===== src/rtl/uart_pkg.sv =====
// ---------------------------------------------------------------------------
// uart_pkg : shared UART types, widths and parity helper.  rev 1.0
// ---------------------------------------------------------------------------
`default_nettype none

package uart_pkg;

  localparam int DATA_BITS = 8;
  localparam int IDX_W     = $clog2(DATA_BITS);

  typedef enum logic [2:0] {
    IDLE   = 3'd0,
    START  = 3'd1,
    DATA   = 3'd2,
    PARITY = 3'd3,
    STOP   = 3'd4,
    BREAK  = 3'd5
  } rx_state_t;

  // Parity bit a transmitter appends so the total count of ones matches 'odd'.
  function automatic logic parity_bit(input logic [DATA_BITS-1:0] data, input logic odd);
    return (^data) ^ odd;
  endfunction

endpackage

`default_nettype wire


===== src/rtl/rx_shift_reg.sv =====
// ---------------------------------------------------------------------------
// rx_shift_reg : data byte with per-bit indexed load and XOR reduction.  rev 1.0
// ---------------------------------------------------------------------------
`default_nettype none

module rx_shift_reg
  import uart_pkg::*;
(
  input  logic                 clock,
  input  logic                 reset,
  input  logic                 load_i,
  input  logic [IDX_W-1:0]     idx_i,
  input  logic                 bit_i,
  output logic [DATA_BITS-1:0] byte_o,
  output logic                 xor_o
);

  logic [DATA_BITS-1:0] data_q;

  always_ff @(posedge clock) begin
    if (reset) begin
      data_q <= '0;
    end else if (load_i) begin
      data_q[idx_i] <= bit_i;
    end
  end

  assign byte_o = data_q;
  assign xor_o  = ^data_q;

endmodule

`default_nettype wire


===== src/rtl/uart_rx.sv =====
// ---------------------------------------------------------------------------
// uart_rx : oversampling UART receiver, 8N1 / 8E1 / 8O1 with error flags.  rev 1.0
// ---------------------------------------------------------------------------
`default_nettype none

module uart_rx
  import uart_pkg::*;
#(
  parameter int OVERSAMPLE  = 16,
  parameter int SYNC_STAGES = 2
) (
  input  logic                 clock,
  input  logic                 reset,
  input  logic                 rx_serial,
  input  logic                 baud_tick,
  input  logic                 parity_enable,
  input  logic                 parity_odd,
  output logic [DATA_BITS-1:0] rx_data,
  output logic                 rx_valid,
  output logic                 parity_error,
  output logic                 framing_error,
  output logic                 rx_busy
);

  localparam int               CNT_W     = $clog2(OVERSAMPLE);
  localparam logic [CNT_W-1:0] c_mid_cnt = CNT_W'(OVERSAMPLE / 2 - 1);
  localparam logic [CNT_W-1:0] c_bit_cnt = CNT_W'(OVERSAMPLE - 1);

  logic [SYNC_STAGES-1:0] sync_q;
  logic                   w_rxs;

  rx_state_t              state_q, state_d;
  logic [CNT_W-1:0]       cnt_q, cnt_d;
  logic [IDX_W-1:0]       idx_q, idx_d;
  logic                   par_en_q, par_en_d;
  logic                   par_odd_q, par_odd_d;
  logic                   frame_perr_q, frame_perr_d;
  logic [DATA_BITS-1:0]   rx_data_q, rx_data_d;
  logic                   valid_q, valid_d;
  logic                   perr_q, perr_d;
  logic                   ferr_q, ferr_d;

  logic                   w_shift_load;
  logic [DATA_BITS-1:0]   w_shift_byte;
  logic                   w_shift_xor;

  assign w_rxs = sync_q[SYNC_STAGES-1];

  rx_shift_reg u_shift (
    .clock  (clock),
    .reset  (reset),
    .load_i (w_shift_load),
    .idx_i  (idx_q),
    .bit_i  (w_rxs),
    .byte_o (w_shift_byte),
    .xor_o  (w_shift_xor)
  );

  always_ff @(posedge clock) begin
    if (reset) begin
      sync_q       <= '1;
      state_q      <= IDLE;
      cnt_q        <= '0;
      idx_q        <= '0;
      par_en_q     <= 1'b0;
      par_odd_q    <= 1'b0;
      frame_perr_q <= 1'b0;
      rx_data_q    <= '0;
      valid_q      <= 1'b0;
      perr_q       <= 1'b0;
      ferr_q       <= 1'b0;
    end else begin
      sync_q       <= {sync_q[SYNC_STAGES-2:0], rx_serial};
      state_q      <= state_d;
      cnt_q        <= cnt_d;
      idx_q        <= idx_d;
      par_en_q     <= par_en_d;
      par_odd_q    <= par_odd_d;
      frame_perr_q <= frame_perr_d;
      rx_data_q    <= rx_data_d;
      valid_q      <= valid_d;
      perr_q       <= perr_d;
      ferr_q       <= ferr_d;
    end
  end

  always_comb begin
    state_d      = state_q;
    cnt_d        = cnt_q;
    idx_d        = idx_q;
    par_en_d     = par_en_q;
    par_odd_d    = par_odd_q;
    frame_perr_d = frame_perr_q;
    rx_data_d    = rx_data_q;
    valid_d      = 1'b0;
    perr_d       = perr_q;
    ferr_d       = ferr_q;
    w_shift_load = 1'b0;

    unique case (state_q)
      IDLE: begin
        if (baud_tick && !w_rxs) begin
          state_d = START;
          cnt_d   = '0;
        end
      end
      START: begin
        if (baud_tick) begin
          if (cnt_q == c_mid_cnt) begin
            cnt_d = '0;
            if (w_rxs) begin
              state_d = IDLE;
            end else begin
              state_d      = DATA;
              idx_d        = '0;
              par_en_d     = parity_enable;
              par_odd_d    = parity_odd;
              frame_perr_d = 1'b0;
            end
          end else begin
            cnt_d = cnt_q + CNT_W'(1);
          end
        end
      end
      DATA: begin
        if (baud_tick) begin
          if (cnt_q == c_bit_cnt) begin
            w_shift_load = 1'b1;
            cnt_d        = '0;
            idx_d        = idx_q + IDX_W'(1);
            if (idx_q == IDX_W'(DATA_BITS - 1)) begin
              state_d = par_en_q ? PARITY : STOP;
            end
          end else begin
            cnt_d = cnt_q + CNT_W'(1);
          end
        end
      end
      PARITY: begin
        if (baud_tick) begin
          if (cnt_q == c_bit_cnt) begin
            frame_perr_d = (w_rxs != parity_bit(w_shift_byte, par_odd_q));
            cnt_d        = '0;
            state_d      = STOP;
          end else begin
            cnt_d = cnt_q + CNT_W'(1);
          end
        end
      end
      STOP: begin
        if (baud_tick) begin
          if (cnt_q == c_bit_cnt) begin
            valid_d   = 1'b1;
            rx_data_d = w_shift_byte;
            perr_d    = par_en_q & frame_perr_q;
            ferr_d    = ~w_rxs;
            cnt_d     = '0;
            state_d   = w_rxs ? IDLE : BREAK;
          end else begin
            cnt_d = cnt_q + CNT_W'(1);
          end
        end
      end
      BREAK: begin
        // Line held low past the stop bit: wait for it to idle before hunting.
        if (w_rxs) begin
          state_d = IDLE;
        end
      end
      default: state_d = IDLE;
    endcase
  end

  assign rx_data       = rx_data_q;
  assign rx_valid      = valid_q;
  assign parity_error  = perr_q;
  assign framing_error = ferr_q;
  assign rx_busy       = (state_q != IDLE);

endmodule

`default_nettype wire


===== config.mk =====
export PLATFORM = asap7
export DESIGN_NAME = uart_rx
export DESIGN_NICKNAME = d
export VERILOG_FILES = /design/src/rtl/uart_pkg.sv /design/src/rtl/rx_shift_reg.sv /design/src/rtl/uart_rx.sv
export SDC_FILE = /design/constraint.sdc
export NUM_CORES = 1
export LEC_CHECK = 0
export BUFFER_PORTS_ARGS = -buffer_cell BUFx2_ASAP7_75t_R
export CORE_MARGIN = 1.5
export CORE_UTILIZATION = 64
export CORNER = WC
export DETAILED_ROUTE_END_ITERATION = 10
export PLACE_DENSITY = 0.86
export SLEW_MARGIN = 20
export SYNTH_ARGS = -nofsm -noshare
export SYNTH_HDL_FRONTEND = slang
export SYNTH_SLANG_ARGS = --single-unit

===== constraint.sdc =====
# times in ps, capacitances in fF
create_clock -name clock -period 720 [get_ports clock]
set_input_delay 144 -clock clock [delete_from_list [all_inputs] [get_ports clock]]
set_output_delay 144 -clock clock [all_outputs]
set_load 2 [all_outputs]

==> results of run 1 <==
==> layout make-up <==
cell class              count  share of cell area, %
repair buffers             17                  4.126
clock inverters             1                 0.2427
multi-input cells         140                  50.97
well taps                  48                  4.660
inverters                  34                  5.291
flip-flops and latches     34                  33.01
clock buffers               7                  1.699
==> synthesized netlist by cell type, types with 2 or more instances <==
master / number / area, um2
OA211x2: 16 / 1.866
NAND2x1: 16 / 1.400
INVx2: 3 / 0.1750
DFFHQNx1: 34 / 9.914
AOI211x1: 2 / 0.3499
NOR3x1: 2 / 0.3208
AO21x1: 14 / 1.225
OR5x1: 2 / 0.2333
BUFx2: 20 / 1.458
OR3x1: 17 / 1.487
OA21x2: 5 / 0.5103
OR2x2: 3 / 0.2624
AND3x1: 13 / 1.137
AND5x1: 2 / 0.2333
AOI221x1: 3 / 0.6124
AOI21x1: 7 / 0.8165
NOR2x1: 7 / 0.6124
OR4x1: 2 / 0.2041
INVx1: 30 / 1.312
XNOR2x2: 7 / 1.123
BUFx6f: 2 / 0.2916
AND2x2: 4 / 0.3499
BUFx3: 3 / 0.2624
AND4x1: 2 / 0.2041
OAI21x1: 8 / 0.9331
==> placed cells by master (no fill, tap or decap), drive strengths merged <==
cell / netlist / final
AOI211: 2 / 2
DFFHQN: 34 / 34
XOR2: 1 / 1
XNOR2: 8 / 8
AND5: 2 / 2
AO32: 1 / 1
OAI21: 8 / 8
INV: 34 / 35
AND3: 13 / 13
AND2: 5 / 5
NAND3: 1 / 1
OA21: 5 / 5
OR5: 2 / 2
OR2: 3 / 3
AOI21: 7 / 7
OA211: 16 / 16
AO21: 14 / 14
NAND2: 17 / 17
OR3: 18 / 18
BUF: 25 / 24
AND4: 2 / 2
OR4: 2 / 2
NOR2: 7 / 7
NOR3: 3 / 3
AOI221: 3 / 3
==> routing by layer <==
layer | track usage (%) | vias up | part of all wire, %
M7 | 0 | - | 0
M6 | 0 | 0 | 0
M5 | 1.605 | 0 | 2.2
M4 | 2.096 | 15 | 6.5
M3 | 11.15 | 87 | 49
M2 | 13.61 | 1001 | 42
M1 | - | 771 | -
==> kinds of logic (layout without fill, tap and decap cells) <==
| kind of cell | count (synthesis) | after routing | share of synthesized area (%) |
|---|---|---|---|
| buffers and inverters | 59 | 59 | 12.49 |
| DFF | 34 | 34 | 34.40 |
| xor gates and xnor gates | 9 | 9 | 5.058 |
| AOI/OAI and AO/OA | 56 | 56 | 22.31 |
| and+or+nand+nor | 75 | 75 | 25.75 |
==> power breakdown <==
group	internal [W]	total (W)	switching, W
Combinational	0.00000872	0.0000212	0.0000122
Sequential	0.0000462	0.0000500	0.00000369
Clock	0.00000810	0.0000221	0.0000140
==> worst register-to-register path: cells and delay by family, from the launching register on <==
kind            cells  stage delay (ps)
simple gates        2              138
compound gates      3              155
flops               1              164
==> worst max path at each step <==
stage / cells past startpoint / startpoint / end
global placement: 4 / reset / frame_perr_q
finish: 3 / state_q[1] / rx_busy
floorplan: 6 / baud_tick / u_shift.byte_o[2]
CTS: 3 / state_q[1] / rx_busy
global route: 3 / state_q[1] / rx_busy
detailed placement: 5 / state_q[1] / state_q[2]
==> state kept, by name, indices dropped and copies added, names as in the netlist, 2 cells and up <==
register / flops
u_shift.byte_o: 8
sync_q: 2
state_q: 3
cnt_q: 4
rx_data: 8
idx_q: 3
==> per-stage QoR <==
stage / area, um2 / util (%) / hold slack (ps) / setup WS [ps] / total power, W
after floorplan: 28.82 / - / 64.28 / 295.3 / 0.00007162
after global placement: 29.45 / 67.88 / 65.49 / 258.0 / 0.00007282
after global routing: 30.03 / 69.22 / 65.92 / 194.9 / 0.00009611
after CTS: 30.03 / 69.22 / 64.86 / 211.6 / 0.00009341
final: 30.03 / 69.22 / 64.28 / 212.7 / 0.00009332
after detailed placement: 29.45 / 67.88 / 65.45 / 254.7 / 0.00007296
==> reports/qor.yml, run 1 <==
worst_hold_path:
  min_from: "sync_q[0]"
  whs_path_depth: 1
  hold_class: "register to register"
  min_to: "sync_q[1]"
routing:
  wl_m3_um: 218
  dr.pass1.iters: 3
  wire_per_inst_um: 1.591
  antenna_left: 0
  detail_route.iter0.violations: 38
  num_vias: 1874
  wl_m2_um: 189
  viasPerCell: 6.669
  wl_m4_um: 29
  drcViolationCount: 0
  drt-total-wl_um: 447
critical_path:
  critPathKind: "register to primary output"
  cp-end-kind: "primary output"
  startpoint_type: "register"
  cp_slowest_cell: "DFFHQNx1"
  worst_path_largest_cell_delay_ps: 164
  r2r_start: "state_q[1]"
  r2r_cells: 5
  cp.arrival_ps: 363
  crit_buf_inv: 2
  worstPathCellList: "AND3x1 > INVx2 > BUFx2"
  required_ps: 576
  critical_path.top_delay_family: "flip-flops"
  timing.rr.end: "state_q[2]"
  crit_fanout: 13
  r2r_slack_ps: 241
yosys:
  yosys_register_bits: 34
  yosysSeqAreaShare_pct: 34.40
  synthArstFlopShare_pct: 0
  synth_flop_cell: "DFFHQNx1"
  ys_warn_count: 1
  synthCells: 233
  syn_area_um2: 28.83
  syn_area_per_cell_um2: 0.1237
  ys_types: 34
  synth_fp_nets: 239
timing:
  period_share_pct: 70.46
  tightest_slew_ps: 225.6
  skew_ps: 7.635
  setup_tns_ps: 0
  setup_viol: 0
  slew_headroom_pct: 29.50
  slew_viol_final: 0
  rsz0062_at_grt: "no"
  period_minus_slack_ps: 507.3
  report.final.hold_viol_count: 0
  fmax_mhz: 1971
clocking:
  cts_buffers: 5
  clock_latency_ps: 77
  cts.sinks: 34
  path_clk_slew_ps: 44
  h-tree-depth: 2
  clock_path_buffers: 2
  cts_root_buf: "BUFx2"
  cts_post_setup_buffers_inserted: 0
  cts_hold_buffers: 0
  tritoncts: "done"
  cts_resized: 0
cells_and_area:
  layout-drive-gt1-share_pct: 30.04
  final_cells: 281
  seqCellArea_um2: 9.914
  nFillCells: 246
  area_delta_synth_final_pct: 4.197
  multi_input_area_um2: 15.31
  num-nets-final: 238
  n_antenna_cell: 0
place:
  placed_cells: 273
  place_hpwl_um: 344.5
  place_congestion: 0.5119
  port_buffers: 17
power:
  p_per_area_nw_per_um2: 3107
  p_leak_nw: 384.4
  peakVddDrop_mv: 0.7546
floorplanning:
  core-area_um2: 43.39
  die-area_um2: 94.30
  num_io_pins: 18
  fp.dieH_um: 9.711
  die_w_um: 9.711
  start_util_pct: 66.43
  rows: 24
grt:
  grt_pass1_wl_um: 747
  grt_pass1_vias: 1706
  grt_remaining_overflow: 0
  grt_start_max_net_pins: 25
  grt_util_all_layers_pct: 5.868
run_status:
  status: "completed"
job:
  maxCapViolations: 0
Note: power is estimated with default switching activity, not from simulation.
==> run 2, diff against run 1 <==
--- a/config.mk
+++ b/config.mk
@@ -5,12 +5,13 @@
 export SDC_FILE = /design/constraint.sdc
 export NUM_CORES = 1
 export LEC_CHECK = 0
+export ABC_AREA = 1
 export BUFFER_PORTS_ARGS = -buffer_cell BUFx2_ASAP7_75t_R
 export CORE_MARGIN = 1.5
-export CORE_UTILIZATION = 64
+export CORE_UTILIZATION = 60
 export CORNER = WC
 export DETAILED_ROUTE_END_ITERATION = 10
-export PLACE_DENSITY = 0.86
+export PLACE_DENSITY = 0.81
 export SLEW_MARGIN = 20
 export SYNTH_ARGS = -nofsm -noshare
 export SYNTH_HDL_FRONTEND = slang
==> constraint.sdc (replaced) <==
# times in ps, capacitances in fF
create_clock -name clock -period 530 [get_ports clock]
set_input_delay 106 -clock clock [delete_from_list [all_inputs] [get_ports clock]]
set_output_delay 106 -clock clock [all_outputs]
set_load 2 [all_outputs]
==> run 2 against run 1 <==
Effect of this change:
- global-route usage rose by 0.076 points
- synthesized cell count grew 6.9%
- worst hold slack worse by 9.5 ps
- sequential power increased by 28%
- non-clock buffer count rose by 1
- flip-flop and latch count is the same
- critical endpoint unchanged
- largest cell class unchanged
- largest power group unchanged
==> reports/qor.yml, run 2 <==
cells_and_area:
  mostFrequentLayoutCell: "INVx1"
  nFillCells: 290
  layout-drive-gt1-share_pct: 29.59
  n_antenna_cell: 0
  layout_common_cells: "36 x INVx1, 34 x DFFHQNx1, 27 x AOI21x1, 23 x BUFx2, 20 x OAI21x1"
  num-nets-final: 272
  area_delta_synth_final_pct: 7.681
power:
  p_sw_share_pct: 33.61
  p_int_w: 0.00008059
  netSwitchingPower_w: 0.00004102
  p_comb_share_pct: 21.5
  peakVddDrop_mv: 1.276
  p_leak_nw: 437.0
  seqPwrFrac_pct: 52.2
  p_per_area_nw_per_um2: 3619
  p_clk_share_pct: 26.3
timing:
  slew_headroom_pct: 45.66
  setup_viol: 0
  period_minus_slack_ps: 444.1
  report.final.hold_viol_count: 0
  fmax_mhz: 2252
  tightest_slew_ps: 173.9
  skew_ps: 8.122
  slew_viol_final: 0
  setup_tns_ps: 0
  whs_ps: 54.77
  rsz0062_at_grt: "no"
  period_share_pct: 83.78
routing:
  dr.pass1.iters: 2
  drcViolationCount: 0
  wire_per_inst_um: 1.404
  detail_route.iter0.violations: 20
  antenna_left: 0
  num_vias: 1914
  viasPerCell: 6.000
  drt-total-wl_um: 448
clocking:
  cts_post_setup_buffers_inserted: 0
  path_clk_slew_ps: 56
  clock_path_buffers: 2
  cts_buffers: 5
  cts_resized: 0
  h-tree-depth: 2
  clock_latency_ps: 80
  cts.sinks: 34
  tritoncts: "done"
  cts_root_buf: "BUFx2"
  cts_hold_buffers: 0
critical_path:
  cp_slowest_cell: "DFFHQNx1"
  crit_buf_inv: 1
  required_ps: 424
  worstPathCellList: "AND2x4 > NAND2x2 > BUFx2"
  cp.arrival_ps: 338
  critPathKind: "register to primary output"
  r2r_start: "state_q[2]"
  worst_path_largest_cell_delay_ps: 130
  startpoint_type: "register"
  critical_path.top_delay_family: "flip-flops"
  cp-end-kind: "primary output"
  critPathLaunch: "state_q[0]"
  r2r_slack_ps: 96
  crit_fanout: 6
yosys:
  synth_most_common_cell: "INVx1"
  ys_warn_count: 1
  synth_flop_cell: "DFFHQNx1"
  synth.area.top_cells: "DFFHQNx1 32%, AOI21x1 10%, OAI21x1 7.4%"
  synthCells: 249
  syn_area_um2: 31.32
  ys_types: 31
  synthTopCellsByCount: "36 x INVx1, 34 x DFFHQNx1, 27 x AOI21x1, 20 x OAI21x1, 19 x NAND2x1"
  synth_top_area_cell: "DFFHQNx1"
  synth_fp_nets: 255
  yosysSeqAreaShare_pct: 31.66
  syn_area_per_cell_um2: 0.1258
  synthArstFlopShare_pct: 0
  yosys_register_bits: 34
  synth_top_area_share_pct: 31.66
worst_hold_path:
  min_from: "rx_serial"
  hold_class: "input pin to register"
grt:
  grt_pass1_vias: 1826
  grt_start_max_net_pins: 21
  grt_remaining_overflow: 0
  grt_pass1_wl_um: 795
  grt_util_all_layers_pct: 5.944
place:
  port_buffers: 17
  place_hpwl_um: 374
  place_congestion: 0.5342
floorplanning:
  rows: 26
  die-area_um2: 104.5
  core-area_um2: 50.42
  num_io_pins: 18
  fp.dieH_um: 10.22
  die_w_um: 10.22
  start_util_pct: 62.12
job:
  maxCapViolations: 0
run_status:
  status: "completed"
## run 2: changes by cell type in the layout (fill, tap and decap cells not counted), sizes merged, moves of 4 or more
cell   delta
AND3      -4
AOI21    +20
INV      +15
NAND2     +8
NAND3    +10
NOR2     +14
OA211    -16
OAI21    +12
OR3      -15
XNOR2     -6
XOR2      +7
## run 2: cells by family after synthesis
logic type      share of synthesized area [%]
buf+inv                                 10.85
flops                                   31.66
compound gates                          23.74
simple gates                            28.63
xor+xnor                                5.121
## run 2: layer usage
| metal | vias to the layer above | wire (um) | track usage (%) |
|---|---|---|---|
| M7 | - | 0 | 0 |
| M1 | 822 | - | - |
| M6 | 0 | 0 | 0 |
| M3 | 85 | 207 | 11.25 |
| M5 | 0 | 9 | 1.526 |
| M4 | 11 | 37 | 1.871 |
| M2 | 996 | 192 | 14.26 |
## run 2: area by class of cell
cell class                      instances  area (um2)  share of cell area, %
Clock buffer                            5      0.3645                  1.081
Tap cell                               52       1.516                  4.496
Inverter                               47       2.362                  7.004
Multi-Input combinational cell        160       18.01                  53.39
Sequential cell                        34       9.914                  29.40
Clock inverter                          3      0.2479                 0.7350
Timing Repair Buffer                   18       1.312                  3.891
## run 2: final timing paths
path,depth (start not counted),endpoint
worst min-delay path,2,sync_q[0]
worst max-delay path,3,rx_busy
worst min register to register,1,sync_q[1]
worst max register to register,8,u_shift.byte_o[3]
## run 2: stage by stage
stage	std cells	total power (W)	instance area, um2	worst slack [ps]	utilization [%]
finish	319	0.0001221	33.72	85.94	66.89
global route	319	0.0001259	33.72	72.94	66.89
CTS	319	0.0001228	33.72	84.18	66.89
detailed placement	311	0.00009272	33.11	101.3	65.67
global placement	311	0.00009260	33.11	110.4	65.67
floorplan	249	0.00009083	31.32	144.5	-
## run 2: power by group through the flow
| stage | clock network, W | logic, W | registers (W) |
|---|---|---|---|
| detailed placement | 0 | 0.0000263 | 0.0000664 |
| global placement | 0 | 0.0000262 | 0.0000664 |
| floorplan | 0 | 0.0000254 | 0.0000654 |
| finish | 0.0000321 | 0.0000262 | 0.0000638 |
| CTS | 0.0000327 | 0.0000264 | 0.0000638 |
| global route | 0.0000343 | 0.0000277 | 0.0000639 |
